$ cat config.mk
export PLATFORM = asap7
export DESIGN_NAME = mem_arbiter
export DESIGN_NICKNAME = d
export VERILOG_FILES = /design/src/rtl/mem_arb_pkg.sv /design/src/rtl/mem_arbiter.sv
export SDC_FILE = /design/constraint.sdc
export NUM_CORES = 1
export LEC_CHECK = 0
export ABC_AREA = 1
export BUFFER_PORTS_ARGS = -buffer_cell BUFx4_ASAP7_75t_R
export CAP_MARGIN = 20
export CORE_MARGIN = 1
export CORE_UTILIZATION = 40
export CORNER = TC
export DETAILED_ROUTE_END_ITERATION = 10
export GPL_ROUTABILITY_DRIVEN = 0
export GPL_TIMING_DRIVEN = 0
export PLACE_DENSITY = 0.89
export RECOVER_POWER = 25
export SLEW_MARGIN = 15
export SYNTH_ARGS = -nofsm -noshare
export SYNTH_HDL_FRONTEND = slang
export SYNTH_SLANG_ARGS = --single-unit
export TNS_END_PERCENT = 5
$ cat constraint.sdc
# times in ps, capacitances in fF
create_clock -name clk -period 490 [get_ports clk]
set_input_delay 49 -clock clk [delete_from_list [all_inputs] [get_ports clk]]
set_output_delay 49 -clock clk [all_outputs]
set_load 2 [all_outputs]
$ cat src/rtl/mem_arb_pkg.sv
// Shared constants and types for the two-port memory arbiter.
// Port 0 carries instruction fetches and port 1 carries data accesses.
package mem_arb_pkg;

  localparam int AW_DEF       = 16;
  localparam int DW_DEF       = 16;
  localparam int MAX_WAIT_DEF = 4;

  typedef enum logic {
    PORT_IFETCH = 1'b0,
    PORT_DATA   = 1'b1
  } port_e;

  typedef struct packed {
    logic              req;
    logic              we;
    logic [AW_DEF-1:0] addr;
    logic [DW_DEF-1:0] wdata;
  } mem_req_t;

endpackage

$ cat src/rtl/mem_arbiter.sv
// Two-port single-memory arbiter. Port 1 (data) has priority, but port 0
// (fetch) is forced through once it has been denied MAX_WAIT times.
module mem_arbiter
  import mem_arb_pkg::*;
#(
  parameter int AW       = AW_DEF,
  parameter int DW       = DW_DEF,
  parameter int MAX_WAIT = MAX_WAIT_DEF,
  localparam int AGE_W   = $clog2(MAX_WAIT + 1)
) (
  input  logic             clk,
  input  logic             rst,
  input  logic             p0_req,
  input  logic             p0_we,
  input  logic [AW-1:0]    p0_addr,
  input  logic [DW-1:0]    p0_wdata,
  input  logic             p1_req,
  input  logic             p1_we,
  input  logic [AW-1:0]    p1_addr,
  input  logic [DW-1:0]    p1_wdata,
  output logic             p0_gnt,
  output logic             p1_gnt,
  output logic             p0_rvalid,
  output logic             p1_rvalid,
  output logic [DW-1:0]    p0_rdata,
  output logic [DW-1:0]    p1_rdata,
  output logic [AW-1:0]    mem_raddr,
  output logic             mem_re,
  output logic [AW-1:0]    mem_waddr,
  output logic [DW-1:0]    mem_wdata,
  output logic             mem_we,
  input  logic [DW-1:0]    mem_rdata,
  output logic [AGE_W-1:0] dbg_age_cnt
);

  localparam logic [AGE_W-1:0] AGE_MAX = AGE_W'(MAX_WAIT);

  logic [AGE_W-1:0] age_q, age_d;
  logic             rd_pend_q, rd_pend_d;
  port_e            rd_sel_q, rd_sel_d;

  logic             p0_win, p1_win, any_win, win_we;
  logic [AW-1:0]    win_addr;
  logic [DW-1:0]    win_wdata;

  // Grants are gated by rst so they drop the moment reset asserts.
  always_comb begin
    p0_win    = rst && p0_req && (!p1_req || (age_q == AGE_MAX));
    p1_win    = rst && p1_req && !p0_win;
    any_win   = p0_win || p1_win;
    win_we    = p0_win ? p0_we    : p1_we;
    win_addr  = p0_win ? p0_addr  : p1_addr;
    win_wdata = p0_win ? p0_wdata : p1_wdata;

    p0_gnt    = p0_win;
    p1_gnt    = p1_win;
    mem_re    = any_win && !win_we;
    mem_we    = any_win && win_we;
    mem_raddr = mem_re ? win_addr  : '0;
    mem_waddr = mem_we ? win_addr  : '0;
    mem_wdata = mem_we ? win_wdata : '0;

    age_d = age_q;
    if (p0_win) begin
      age_d = '0;
    end else if (rst && p0_req && (age_q != AGE_MAX)) begin
      age_d = age_q + AGE_W'(1);
    end

    rd_pend_d = mem_re;
    rd_sel_d  = p0_win ? PORT_IFETCH : PORT_DATA;
  end

  always_ff @(posedge clk or negedge rst) begin
    if (!rst) begin
      age_q     <= '0;
      rd_pend_q <= 1'b0;
      rd_sel_q  <= PORT_IFETCH;
    end else begin
      age_q     <= age_d;
      rd_pend_q <= rd_pend_d;
      rd_sel_q  <= rd_sel_d;
    end
  end

  // Both ports see the memory data; rvalid tells each whether it is theirs.
  assign p0_rvalid   = rd_pend_q && (rd_sel_q == PORT_IFETCH);
  assign p1_rvalid   = rd_pend_q && (rd_sel_q == PORT_DATA);
  assign p0_rdata    = mem_rdata;
  assign p1_rdata    = mem_rdata;
  assign dbg_age_cnt = age_q;

endmodule

# --- After elaboration in Yosys (flattened, before gate mapping) ---
# Cells that the tools add are included.
# W data, S select, Z words.
totals:
  ff_bits: 5
  latch_bits: 0
  ram_bits: 0
  romBits: 0
  inputBits: 86
  out_inout_bits: 89
  wordCells: 31
  mem_count: 0
classes:
  n_addsub: 1
  n_mul: 0
  div_mod_pow: 0
  order_cmp: 0
  eq_ne: 2
  shifts: 0
  muxes: 9
  bitwise_logic: 1
  n_reduce_logical: 15
op_table:
  columns: ["op", "count"]
  rows:
  - ["$mux W16", 5]
  - ["$logic_and A1 B1 Y1", 9]
  - ["$mux W3", 2]
  - ["$add A3 B1 Y3 const B", 1]
  - ["$eq A3 B3 Y1 const B", 1]
  - ["$logic_not A1 Y1", 3]
  - ["$ne A3 B3 Y1 const B", 1]
  - ["$logic_or A1 B1 Y1", 2]
  - ["$mux W1", 2]
  - ["$reduce_bool A2 Y1", 1]
  - ["$not A1 Y1", 1]

# --- Depth between registers and ports, before layout ---
# Gate-level depths: netlist of run 1.
depth:
  ltp_word: 8
  depth_mapped: 7
  depth_no_buf: 6

# --- Worst setup path before layout of run 1 ---
# No wires, ideal clock.
synth_path:
  kind: "register -> output"
  from: "reg age_q[0], in the netlist dbg_age_cnt[0]"
  to: "out mem_re"
  t_arrival_ps: 249.6
  t_required_ps: 441.0
  slack_ps: 191.4
  stages_incl_launch_ff: 8
  path_buffers: 1
  cell_sequence: "DFFASRHQNx1 NAND2x1 OAI21x1 NAND2x2 NOR2x1 OAI21x1 BUFx4f INVx1"
synth_between:
  elab_chain_cells: 7
  elab_cells_between_ends: 9
  classes_between: "eq/ne (1); mux (1); reduce/logical (7)"
synth_lines:
  columns: ["element", "line", "rtl"]
  rows:
  - ["from (decl)", "mem_arbiter.sv:38", "logic [AGE_W-1:0] age_q, age_d;"]
  - ["from (signal assigned)", "mem_arbiter.sv:80", "age_q <= age_d;"]
  - ["$eq A3 B3 Y1 *", "mem_arbiter.sv:48", "p0_win = rst && p0_req && (!p1_req || (age_q == AGE_MAX));"]
  - ["$logic_or A1 B1 Y1 *", "mem_arbiter.sv:48", null]
  - ["$logic_and A1 B1 Y1 *", "mem_arbiter.sv:48", null]
  - ["$logic_not A1 Y1", "mem_arbiter.sv:49", "p1_win = rst && p1_req && !p0_win;"]
  - ["$logic_and A1 B1 Y1", "mem_arbiter.sv:49", null]
  - ["$logic_or A1 B1 Y1", "mem_arbiter.sv:50", "any_win = p0_win || p1_win;"]
  - ["$logic_and A1 B1 Y1 *", "mem_arbiter.sv:57", "mem_re = any_win && !win_we;"]
  - ["to (decl)", "mem_arbiter.sv:28", "output logic mem_re,"]
# Every way passes the cells marked *; elsewhere a longest branch is shown, timed or not.

# --- Worst setup path in the final report of run 1 ---
# Same ends and word-level chain as after synthesis.

==> metrics, run 1 <==
status finished, final reports clean; Async SR Flop Fraction 100.0%; Die ar. 82.37 sq um; Sw Pwr 0.05256 mW; Gate power share 76.3%; drc violations 0; worst slew pin tran 91.37 ps; top fanout value on the critical path 10; leakage power total 37.01 nW; master cell of the clock root buffer BUFx2_ASAP7_75t_R; power density normalized to cell area 3284 nW/um^2; Synth Warn # 1; startpoint class of the critical path register; Setup-failing EPs final 0; CP endpoint kind output port; number of nets in the layout 466; RSZ-0062 raised after global routing false; Post-CTS Hold Buffers 0; CTS Buf Count 3; synthesized area divided by synthesized cell count 0.09405 sq um; final hold violation count 0; Post-Route Skew 1.498 ps; count of inserted antenna diode cells 0; wire length of the first global-routing pass 1044 um; Clock power frac 10.5%; via-per-instance ratio 5.520; post-layout instance area 38.05 sq um; routed wirelength normalized by instance count 1.573 um; aggregate global-route resource usage 10.06%; Cells after Synth 213; post-DP HPWL 623.9 um; Unique masters post-synth 16; Layout Cells excl Fill 429; Die W 9.076 um; effective utilization at floorplan 42.28%; Final Slew Violations 0; num rows 25; total M3 wirelength after detailed routing 256 um; Worst VDD drop 0.0009507 V; layout cell share with drive strength beyond 1 55.94%; number of instances in the placed design 425; buffers from clock root to sink, at most 2; clock latency of the later-clocked register in the worst-skew pair 36 ps; Peak Freq 2.594 GHz; top library cells by usage in the layout, fill and taps aside BUFx4_ASAP7_75t_R, NOR2x1_ASAP7_75t_R, BUFx2_ASAP7_75t_R, AOI21x1_ASAP7_75t_R, INVx1_ASAP7_75t_R; post-route fraction of the period consumed by the critical path 78.67%; total power 0.1250 mW; Die Height 9.076 um; clock tree from TritonCTS done; num ports 175; Worst EP required 441 ps; Min-Delay Path Class in2async; cell-internal power 0.07236 mW; P&R area growth vs syn 89.96%; max-capacitance violation count 0; CTS clk-pin slew, worst paths 12 ps; Synth Cell Area 20.03 sq um; count of input and output buffers 158; CTS resizes 0; number of levels the H-tree was split into 1; routed vias 2368; most common cell after layout, fill and taps aside BUFx4_ASAP7_75t_R; sequential share of the synthesized area 9.461%; Final Critical Period 385.5 ps; gr ovfl total 0; top_reg_cell synth DFFASRHQNx1_ASAP7_75t_R; Net Sw Frac 42.06%; Num Clock Sinks 5; Synth Register Bits 5; Floorplan Core Area 47.39 sq um; WL M4 119 um; Sequential Power Share 13.2%; worst slew margin relative to its limit 71.45%; portion of synthesized cell area occupied by the leading cell type 23.14%; top cell type by total area after synthesis NOR2x1_ASAP7_75t_R; total cell area at the placement stage 37.79 sq um; setup fix buffers added after clock tree synthesis 0; Setup Total Neg Slack 0 ps; cell types occupying the most area after synthesis NOR2x1_ASAP7_75t_R, AOI21x1_ASAP7_75t_R, BUFx2_ASAP7_75t_R, OAI21x1_ASAP7_75t_R, DFFASRHQNx1_ASAP7_75t_R; Final ANT Viol Nets 0; iteration-0 DRC count of the detailed router 22; overall routed net length 675 um; fraction of the core area covered by cells at the end of the flow 80.31%; number of search-and-repair iterations in the first detailed-routing pass 4; pin count of the biggest net entering global routing 11; number of global-route vias before repair 2441; startpoint-to-endpoint class of the critical path reg2out; Arr. time, crit path 336 ps; M2 routed wirelength after detailed routing 193 um
==> final timing paths <==
kind                                       startpoint                          to  slack [ps]  depth (start not counted)
max reg2reg                dbg_age_cnt[0]$_DFFE_PN0P_         rd_pend_q$_DFF_PN0_         213                          7
max in group asynchronous                         rst  dbg_age_cnt[0]$_DFFE_PN0P_         467                          1
min in group clk                               p0_req  dbg_age_cnt[0]$_DFFE_PN0P_          60                          3
min reg2reg                dbg_age_cnt[1]$_DFFE_PN0P_  dbg_age_cnt[1]$_DFFE_PN0P_          95                          3
max                        dbg_age_cnt[0]$_DFFE_PN0P_                      mem_re         105                          8
min                                               rst         rd_pend_q$_DFF_PN0_          11                          1
==> critical path: stages (launching register included) <==
cell and delay (ps):
DFFASRHQNx1_ASAP7_75t_R 64, NAND2x1_ASAP7_75t_R 22, OAI21x1_ASAP7_75t_R 32, NAND2x2_ASAP7_75t_R 31
NOR2x1_ASAP7_75t_R 16, OAI21x1_ASAP7_75t_R 46, BUFx4f_ASAP7_75t_R 43, INVx1_ASAP7_75t_R 15
BUFx4_ASAP7_75t_R 29
==> registers in the layout, summed over array words and instances (netlist names) <==
name and flops:
dbg_age_cnt 3, rd_pend_q 1, rd_sel_q 1
==> power groups by stage <==
| stage | clock [mW] | sequential [mW] | combinational, mW |
|---|---|---|---|
| CTS | 0.0132 | 0.0164 | 0.0963 |
| finish | 0.0132 | 0.0164 | 0.0953 |
| detailed placement | 0 | 0.0166 | 0.0960 |
| floorplan | 0 | 0.0163 | 0.0540 |
| global route | 0.0138 | 0.0166 | 0.0997 |
| global placement | 0 | 0.0165 | 0.0953 |
==> cells by family after synthesis <==
kind of cell | after synthesis | share of synthesized area (%)
buf+inv | 73 | 23.29
compound gates | 72 | 39.30
simple gates | 61 | 26.93
flops | 5 | 9.461
xor+xnor | 1 | 0.8006
other cells | 1 | 0.2183
==> metal layers <==
| metal | share of wire, % | global-route usage [%] |
|---|---|---|
| M3 | 38 | 17.40 |
| M2 | 29 | 17.94 |
| M5 | 16 | 7.359 |
| M6 | 0 | 0 |
| M7 | 0 | 0 |
| M4 | 18 | 7.446 |
==> layout make-up <==
cell class / count / area, sq um
Fill cell: 290 / 9.331
Timing Repair Buffer: 158 / 16.10
Multi-Input combinational cell: 134 / 13.43
Tap cell: 50 / 1.458
Clock buffer: 4 / 0.2916
Tie cell: 5 / 0.2187
Sequential cell: 5 / 1.895
Inverter: 27 / 1.196
Buffer: 46 / 3.470
==> cells in the mapped netlist (2+ instances only) <==
master / number
NAND2x1_ASAP7_75t_R: 2
OAI21x1_ASAP7_75t_R: 20
BUFx3_ASAP7_75t_R: 5
AO21x1_ASAP7_75t_R: 18
DFFASRHQNx1_ASAP7_75t_R: 5
AOI21x1_ASAP7_75t_R: 34
AND3x1_ASAP7_75t_R: 4
INVx1_ASAP7_75t_R: 26
NOR2x1_ASAP7_75t_R: 53
BUFx2_ASAP7_75t_R: 40
==> through the flow <==
step	setup WS [ps]	hold slack, ps
2_1_floorplan	191.4	27.84
3_3_place_gp	132.9	51.26
3_5_place_dp	133.7	51.24
4_1_cts	101.6	11.56
5_1_grt	89.34	10.74
6_report	104.5	11.14
(Power assumes the default switching activity.)
==> run 2, diff against run 1 <==
- ABC_AREA: 1 -> 0
- PLACE_DENSITY: 0.89 -> 0.83
- clock period: 490 -> 364 ps (I/O delays scaled with it)
==> metrics, run 2 <==
status finished, final reports clean; Setup-failing EPs final 0; startpoint-to-endpoint class of the critical path reg2out; total M3 wirelength after detailed routing 365 um; number of levels the H-tree was split into 1; synthesized area divided by synthesized cell count 0.09869 sq um; Die Height 9.726 um; Post-CTS Hold Buffers 1; count of inserted antenna diode cells 0; commonest cells in the synthesized netlist OA21x2_ASAP7_75t_R, BUFx2_ASAP7_75t_R, AND4x1_ASAP7_75t_R; Peak Freq 2.981 GHz; Hold Slack 12.30 ps; number of global-route vias before repair 2803; Layout Cells excl Fill 464; routed vias 2936; flip-flop count of the largest register, all copies and words added 3; top cell type by total area after synthesis OA21x2_ASAP7_75t_R; CTS resizes 0; number of search-and-repair iterations in the first detailed-routing pass 3; Synth Cell Area 23.88 sq um; Final ANT Viol Nets 0; overall routed net length 875 um; # fillers 326; worst setup slack after layout 28.57 ps; worst slew pin tran 58.21 ps; leakage power total 46.34 nW; max-capacitance violation count 0; P&R area growth vs syn 76.19%; aggregate global-route resource usage 10.99%; Post-Route Skew 0.1100 ps; wire length of the first global-routing pass 1366 um; Die ar. 94.60 sq um; cell types occupying the most area after synthesis OA21x2_ASAP7_75t_R, AND4x1_ASAP7_75t_R, BUFx2_ASAP7_75t_R, AND2x2_ASAP7_75t_R, DFFASRHQNx1_ASAP7_75t_R; post-route fraction of the period consumed by the critical path 92.15%; CTS clk-pin slew, worst paths 13 ps; top_reg_cell synth DFFASRHQNx1_ASAP7_75t_R; M2 routed wirelength after detailed routing 295 um; buffers from clock root to sink, at most 2; Synth Register Bits 5; startpoint class of the critical path register; post-DP HPWL 745.5 um; CTS Buf Count 3; pin count of the biggest net entering global routing 11; routed wirelength normalized by instance count 1.886 um; RSZ-0062 raised after global routing false; portion of synthesized cell area occupied by the leading cell type 35.47%; count of input and output buffers 157; Worst EP required 328 ps; cell with the most instances after synthesis OA21x2_ASAP7_75t_R; num rows 28; Floorplan Core Area 57.97 sq um; sequential share of the synthesized area 7.937%; Worst VDD drop 0.001357 V; Cells after Synth 242; Final Critical Period 335.4 ps; Die W 9.726 um; Setup Total Neg Slack 0 ps; clock tree from TritonCTS done; effective utilization at floorplan 41.20%; Arr. time, crit path 299 ps; number of cells on the worst reg-to-reg path 5; top library cells by usage in the layout, fill and taps aside BUFx4_ASAP7_75t_R, OA21x2_ASAP7_75t_R, BUFx2_ASAP7_75t_R, AND4x1_ASAP7_75t_R, AND2x2_ASAP7_75t_R; num ports 175; Async SR Flop Fraction 100.0%; Final Slew Violations 0; setup fix buffers added after clock tree synthesis 0; Min-Delay Path Class in2async; gr ovfl total 0; top fanout value on the critical path 10; clock latency of the later-clocked register in the worst-skew pair 36 ps; final hold violation count 0; Synth Warn # 1; CP endpoint kind output port; number of nets in the layout 495; WL M4 153 um; drc violations 0; number of instances in the placed design 459; most common cell after layout, fill and taps aside BUFx4_ASAP7_75t_R; layout cell share with drive strength beyond 1 81.37%; Unique masters post-synth 19; Num Clock Sinks 5; via-per-instance ratio 6.328; power density normalized to cell area 4862 nW/um^2; iteration-0 DRC count of the detailed router 30; master cell of the clock root buffer BUFx2_ASAP7_75t_R; worst slew margin relative to its limit 81.81%; pre-CTS setup slack 68.04 ps
run 2: cells by family after synthesis:
family	count (synthesis)	synth area share, %
xor gates and xnor gates	2	1.343
and+or+nand+nor	81	32.84
DFF	5	7.937
AOI/OAI and AO/OA	88	38.34
other	1	0.1832
buffers and inverters	65	19.35
run 2: cell type report:
cell class / count / area [sq um] / share of cell area (%)
Sequential cell: 5 / 1.895 / 4.505
Tie cell: 5 / 0.2187 / 0.5198
Clock buffer: 4 / 0.2916 / 0.6930
Tap cell: 56 / 1.633 / 3.881
Buffer: 57 / 4.272 / 10.15
Inverter: 8 / 0.3499 / 0.8316
Multi-Input combinational cell: 171 / 17.32 / 41.16
Timing Repair Buffer: 158 / 16.10 / 38.25
run 2: final timing paths:
path | from | endpoint | slack (ps)
max | dbg_age_cnt[0]$_DFFE_PN0P_ | mem_re | 29
min | rst | rd_sel_q$_DFF_PN0_ | 12
max reg2reg | dbg_age_cnt[0]$_DFFE_PN0P_ | rd_pend_q$_DFF_PN0_ | 123
min reg2reg | dbg_age_cnt[1]$_DFFE_PN0P_ | dbg_age_cnt[1]$_DFFE_PN0P_ | 103
max in group asynchronous | rst | dbg_age_cnt[2]$_DFFE_PN0P_ | 335
min in group clk | p1_req | rd_sel_q$_DFF_PN0_ | 46
run 2: per-stage QoR:
| step | instance area (sq um) | util [%] | power [mW] |
|---|---|---|---|
| finish | 42.08 | 72.59 | 0.2046 |
| global route | 42.08 | 72.59 | 0.2122 |
| CTS | 42.08 | 72.59 | 0.2052 |
| detailed placement | 41.71 | 71.96 | 0.1868 |
| global placement | 41.71 | 71.96 | 0.1855 |
| floorplan | 24.06 | - | 0.1220 |
run 2: critical path, cell delays in order, from the launching register on:
cell	delay, ps
DFFASRHQNx1_ASAP7_75t_R	77
NAND2x2_ASAP7_75t_R	31
OAI21x1_ASAP7_75t_R	27
BUFx3_ASAP7_75t_R	36
AO33x2_ASAP7_75t_R	44
AND2x2_ASAP7_75t_R	21
BUFx4_ASAP7_75t_R	27
run 2: routing by layer:
metal	global-route usage, %	vias up	share of wire [%]
M7	0	-	0
M6	0	0	0
M5	4.310	0	7.0
M4	7.676	83	17
M3	19.87	287	42
M2	22.12	1386	34
M1	-	1180	-
run 2: power by group:
part / leakage (nW) / internal (mW) / switching, mW
Sequential: 0.850 / 0.0211 / 0.00803
Clock: 0.273 / 0.0110 / 0.00707
Combinational: 45.2 / 0.0919 / 0.0654
==> run 3, diff against run 2 <==
- CORE_UTILIZATION: 40 -> 36
- PLACE_DENSITY: 0.83 -> 0.79
- clock period: 364 -> 280 ps (I/O delays scaled with it)
==> metrics, run 3 (same netlist as run 2, synthesis figures left out) <==
layout cell share with drive strength beyond 1 82.14%; pin count of the biggest net entering global routing 11; Layout Cells excl Fill 478; overall routed net length 943 um; number of global-route vias before repair 2913; Worst VDD drop 0.001663 V; clock tree from TritonCTS done; CTS Buf Count 3; routed wirelength normalized by instance count 1.973 um; count of input and output buffers 157; number of search-and-repair iterations in the first detailed-routing pass 4; Final Critical Period 301.4 ps; Die W 10.14 um; Worst EP required 252 ps; Hold Slack 5.934 ps; post-route fraction of the period consumed by the critical path 107.6%; top fanout value on the critical path 10; Floorplan Core Area 63.42 sq um; Arr. time, crit path 273 ps; Final Slew Violations 0; Final ANT Viol Nets 0; failing checks negative setup slack; P&R area growth vs syn 87.79%; # fillers 345; gr ovfl total 0; most common cell after layout, fill and taps aside BUFx4_ASAP7_75t_R; CP endpoint kind output port; top library cells by usage in the layout, fill and taps aside BUFx4_ASAP7_75t_R, OA21x2_ASAP7_75t_R, BUFx2_ASAP7_75t_R, AND4x1_ASAP7_75t_R, BUFx6f_ASAP7_75t_R; num ports 175; flip-flop count of the largest register, all copies and words added 3; number of levels the H-tree was split into 1; RSZ-0062 raised after global routing true; leakage power total 52.15 nW; startpoint-to-endpoint class of the critical path reg2out; worst slew pin tran 58.69 ps; status complete, but fails checks; Setup-failing EPs final 50; worst slew margin relative to its limit 81.66%; buffers from clock root to sink, at most 2; number of nets in the layout 507; Worst R2R Setup Slack 54 ps; Num Clock Sinks 5; CTS clk-pin slew, worst paths 13 ps; routed vias 3089; drc violations 0; via-per-instance ratio 6.462; final hold violation count 0; Peak Freq 3.318 GHz; number of instances in the placed design 461; aggregate global-route resource usage 10.72%; Post-Route Skew 1.514 ps; Min-Delay Path Class in2async; Die Height 10.14 um; wire length of the first global-routing pass 1412 um; effective utilization at floorplan 37.66%; count of inserted antenna diode cells 0; power density normalized to cell area 6621 nW/um^2; startpoint class of the critical path register; num rows 29; post-DP HPWL 750.7 um; master cell of the clock root buffer BUFx2_ASAP7_75t_R; max-capacitance violation count 0; clock latency of the later-clocked register in the worst-skew pair 35 ps; iteration-0 DRC count of the detailed router 13; Die ar. 102.9 sq um; worst setup slack after layout -21.36 ps
## run 3: cell type report
class | instances | area, sq um | area share [%]
timing repair buffer | 170 | 18.36 | 40.93
multi-input combinational | 171 | 17.44 | 38.88
buffer | 57 | 4.607 | 10.27
sequential | 5 | 1.895 | 4.226
tap | 58 | 1.691 | 3.771
inverter | 8 | 0.3499 | 0.7802
clock buffer | 4 | 0.2916 | 0.6502
tie | 5 | 0.2187 | 0.4876
## run 3: worst paths after layout
check,from,end,depth (start not counted)
max,dbg_age_cnt[2]$_DFFE_PN0P_,mem_raddr[9],6
min,rst,dbg_age_cnt[2]$_DFFE_PN0P_,2
min reg2reg,dbg_age_cnt[1]$_DFFE_PN0P_,dbg_age_cnt[1]$_DFFE_PN0P_,4
max in group asynchronous,rst,dbg_age_cnt[1]$_DFFE_PN0P_,2
max reg2reg,dbg_age_cnt[0]$_DFFE_PN0P_,rd_pend_q$_DFF_PN0_,6
min in group clk,p0_req,rd_sel_q$_DFF_PN0_,3
## run 3: metrics by stage
stage	util (%)	total power [mW]	setup slack, ps	area, sq um	TNS (ps)
after floorplan	-	0.1586	30.39	24.06	0
after global placement	65.86	0.2415	-6.611	41.77	-6.611
after detailed placement	65.86	0.2425	-6.873	41.77	-6.873
after CTS	70.39	0.2923	-15.99	44.64	-523.9
after global routing	70.71	0.3072	-30.06	44.85	-1187
final	70.71	0.2970	-21.36	44.85	-734.3
## run 3: repair_timing
action	CTS	global route
endpoints found under the hold margin	5	0
resized for setup	61	3
hold buffers	1	0
setup buffers	8	1
gates cloned	3	0
pin swaps	53	4
setup endpoints to repair	50	51
## run 3: report_power, final
| part | switching, mW | total [mW] | internal [mW] |
|---|---|---|---|
| sequential | 0.00802 | 0.0355 | 0.0274 |
| clock | 0.00881 | 0.0231 | 0.0143 |
| combinational | 0.0959 | 0.238 | 0.142 |
| total | 0.113 | 0.297 | 0.184 |
## run 3: worst max-delay path: stages (launching register included)
cell and delay (ps):
DFFASRHQNx1_ASAP7_75t_R 79, OAI21x1_ASAP7_75t_R 29, BUFx6f_ASAP7_75t_R 27, BUFx6f_ASAP7_75t_R 22
AND4x1_ASAP7_75t_R 33, OA21x2_ASAP7_75t_R 23, BUFx4_ASAP7_75t_R 24
## run 3: layer usage
| metal | track usage (%) | up-vias | wire length [um] |
|---|---|---|---|
| M7 | 0 | - | 0 |
| M6 | 0 | 0 | 0 |
| M5 | 4.142 | 0 | 76 |
| M4 | 6.813 | 80 | 160 |
| M3 | 20.74 | 297 | 412 |
| M2 | 20.85 | 1508 | 293 |
| M1 | - | 1204 | - |
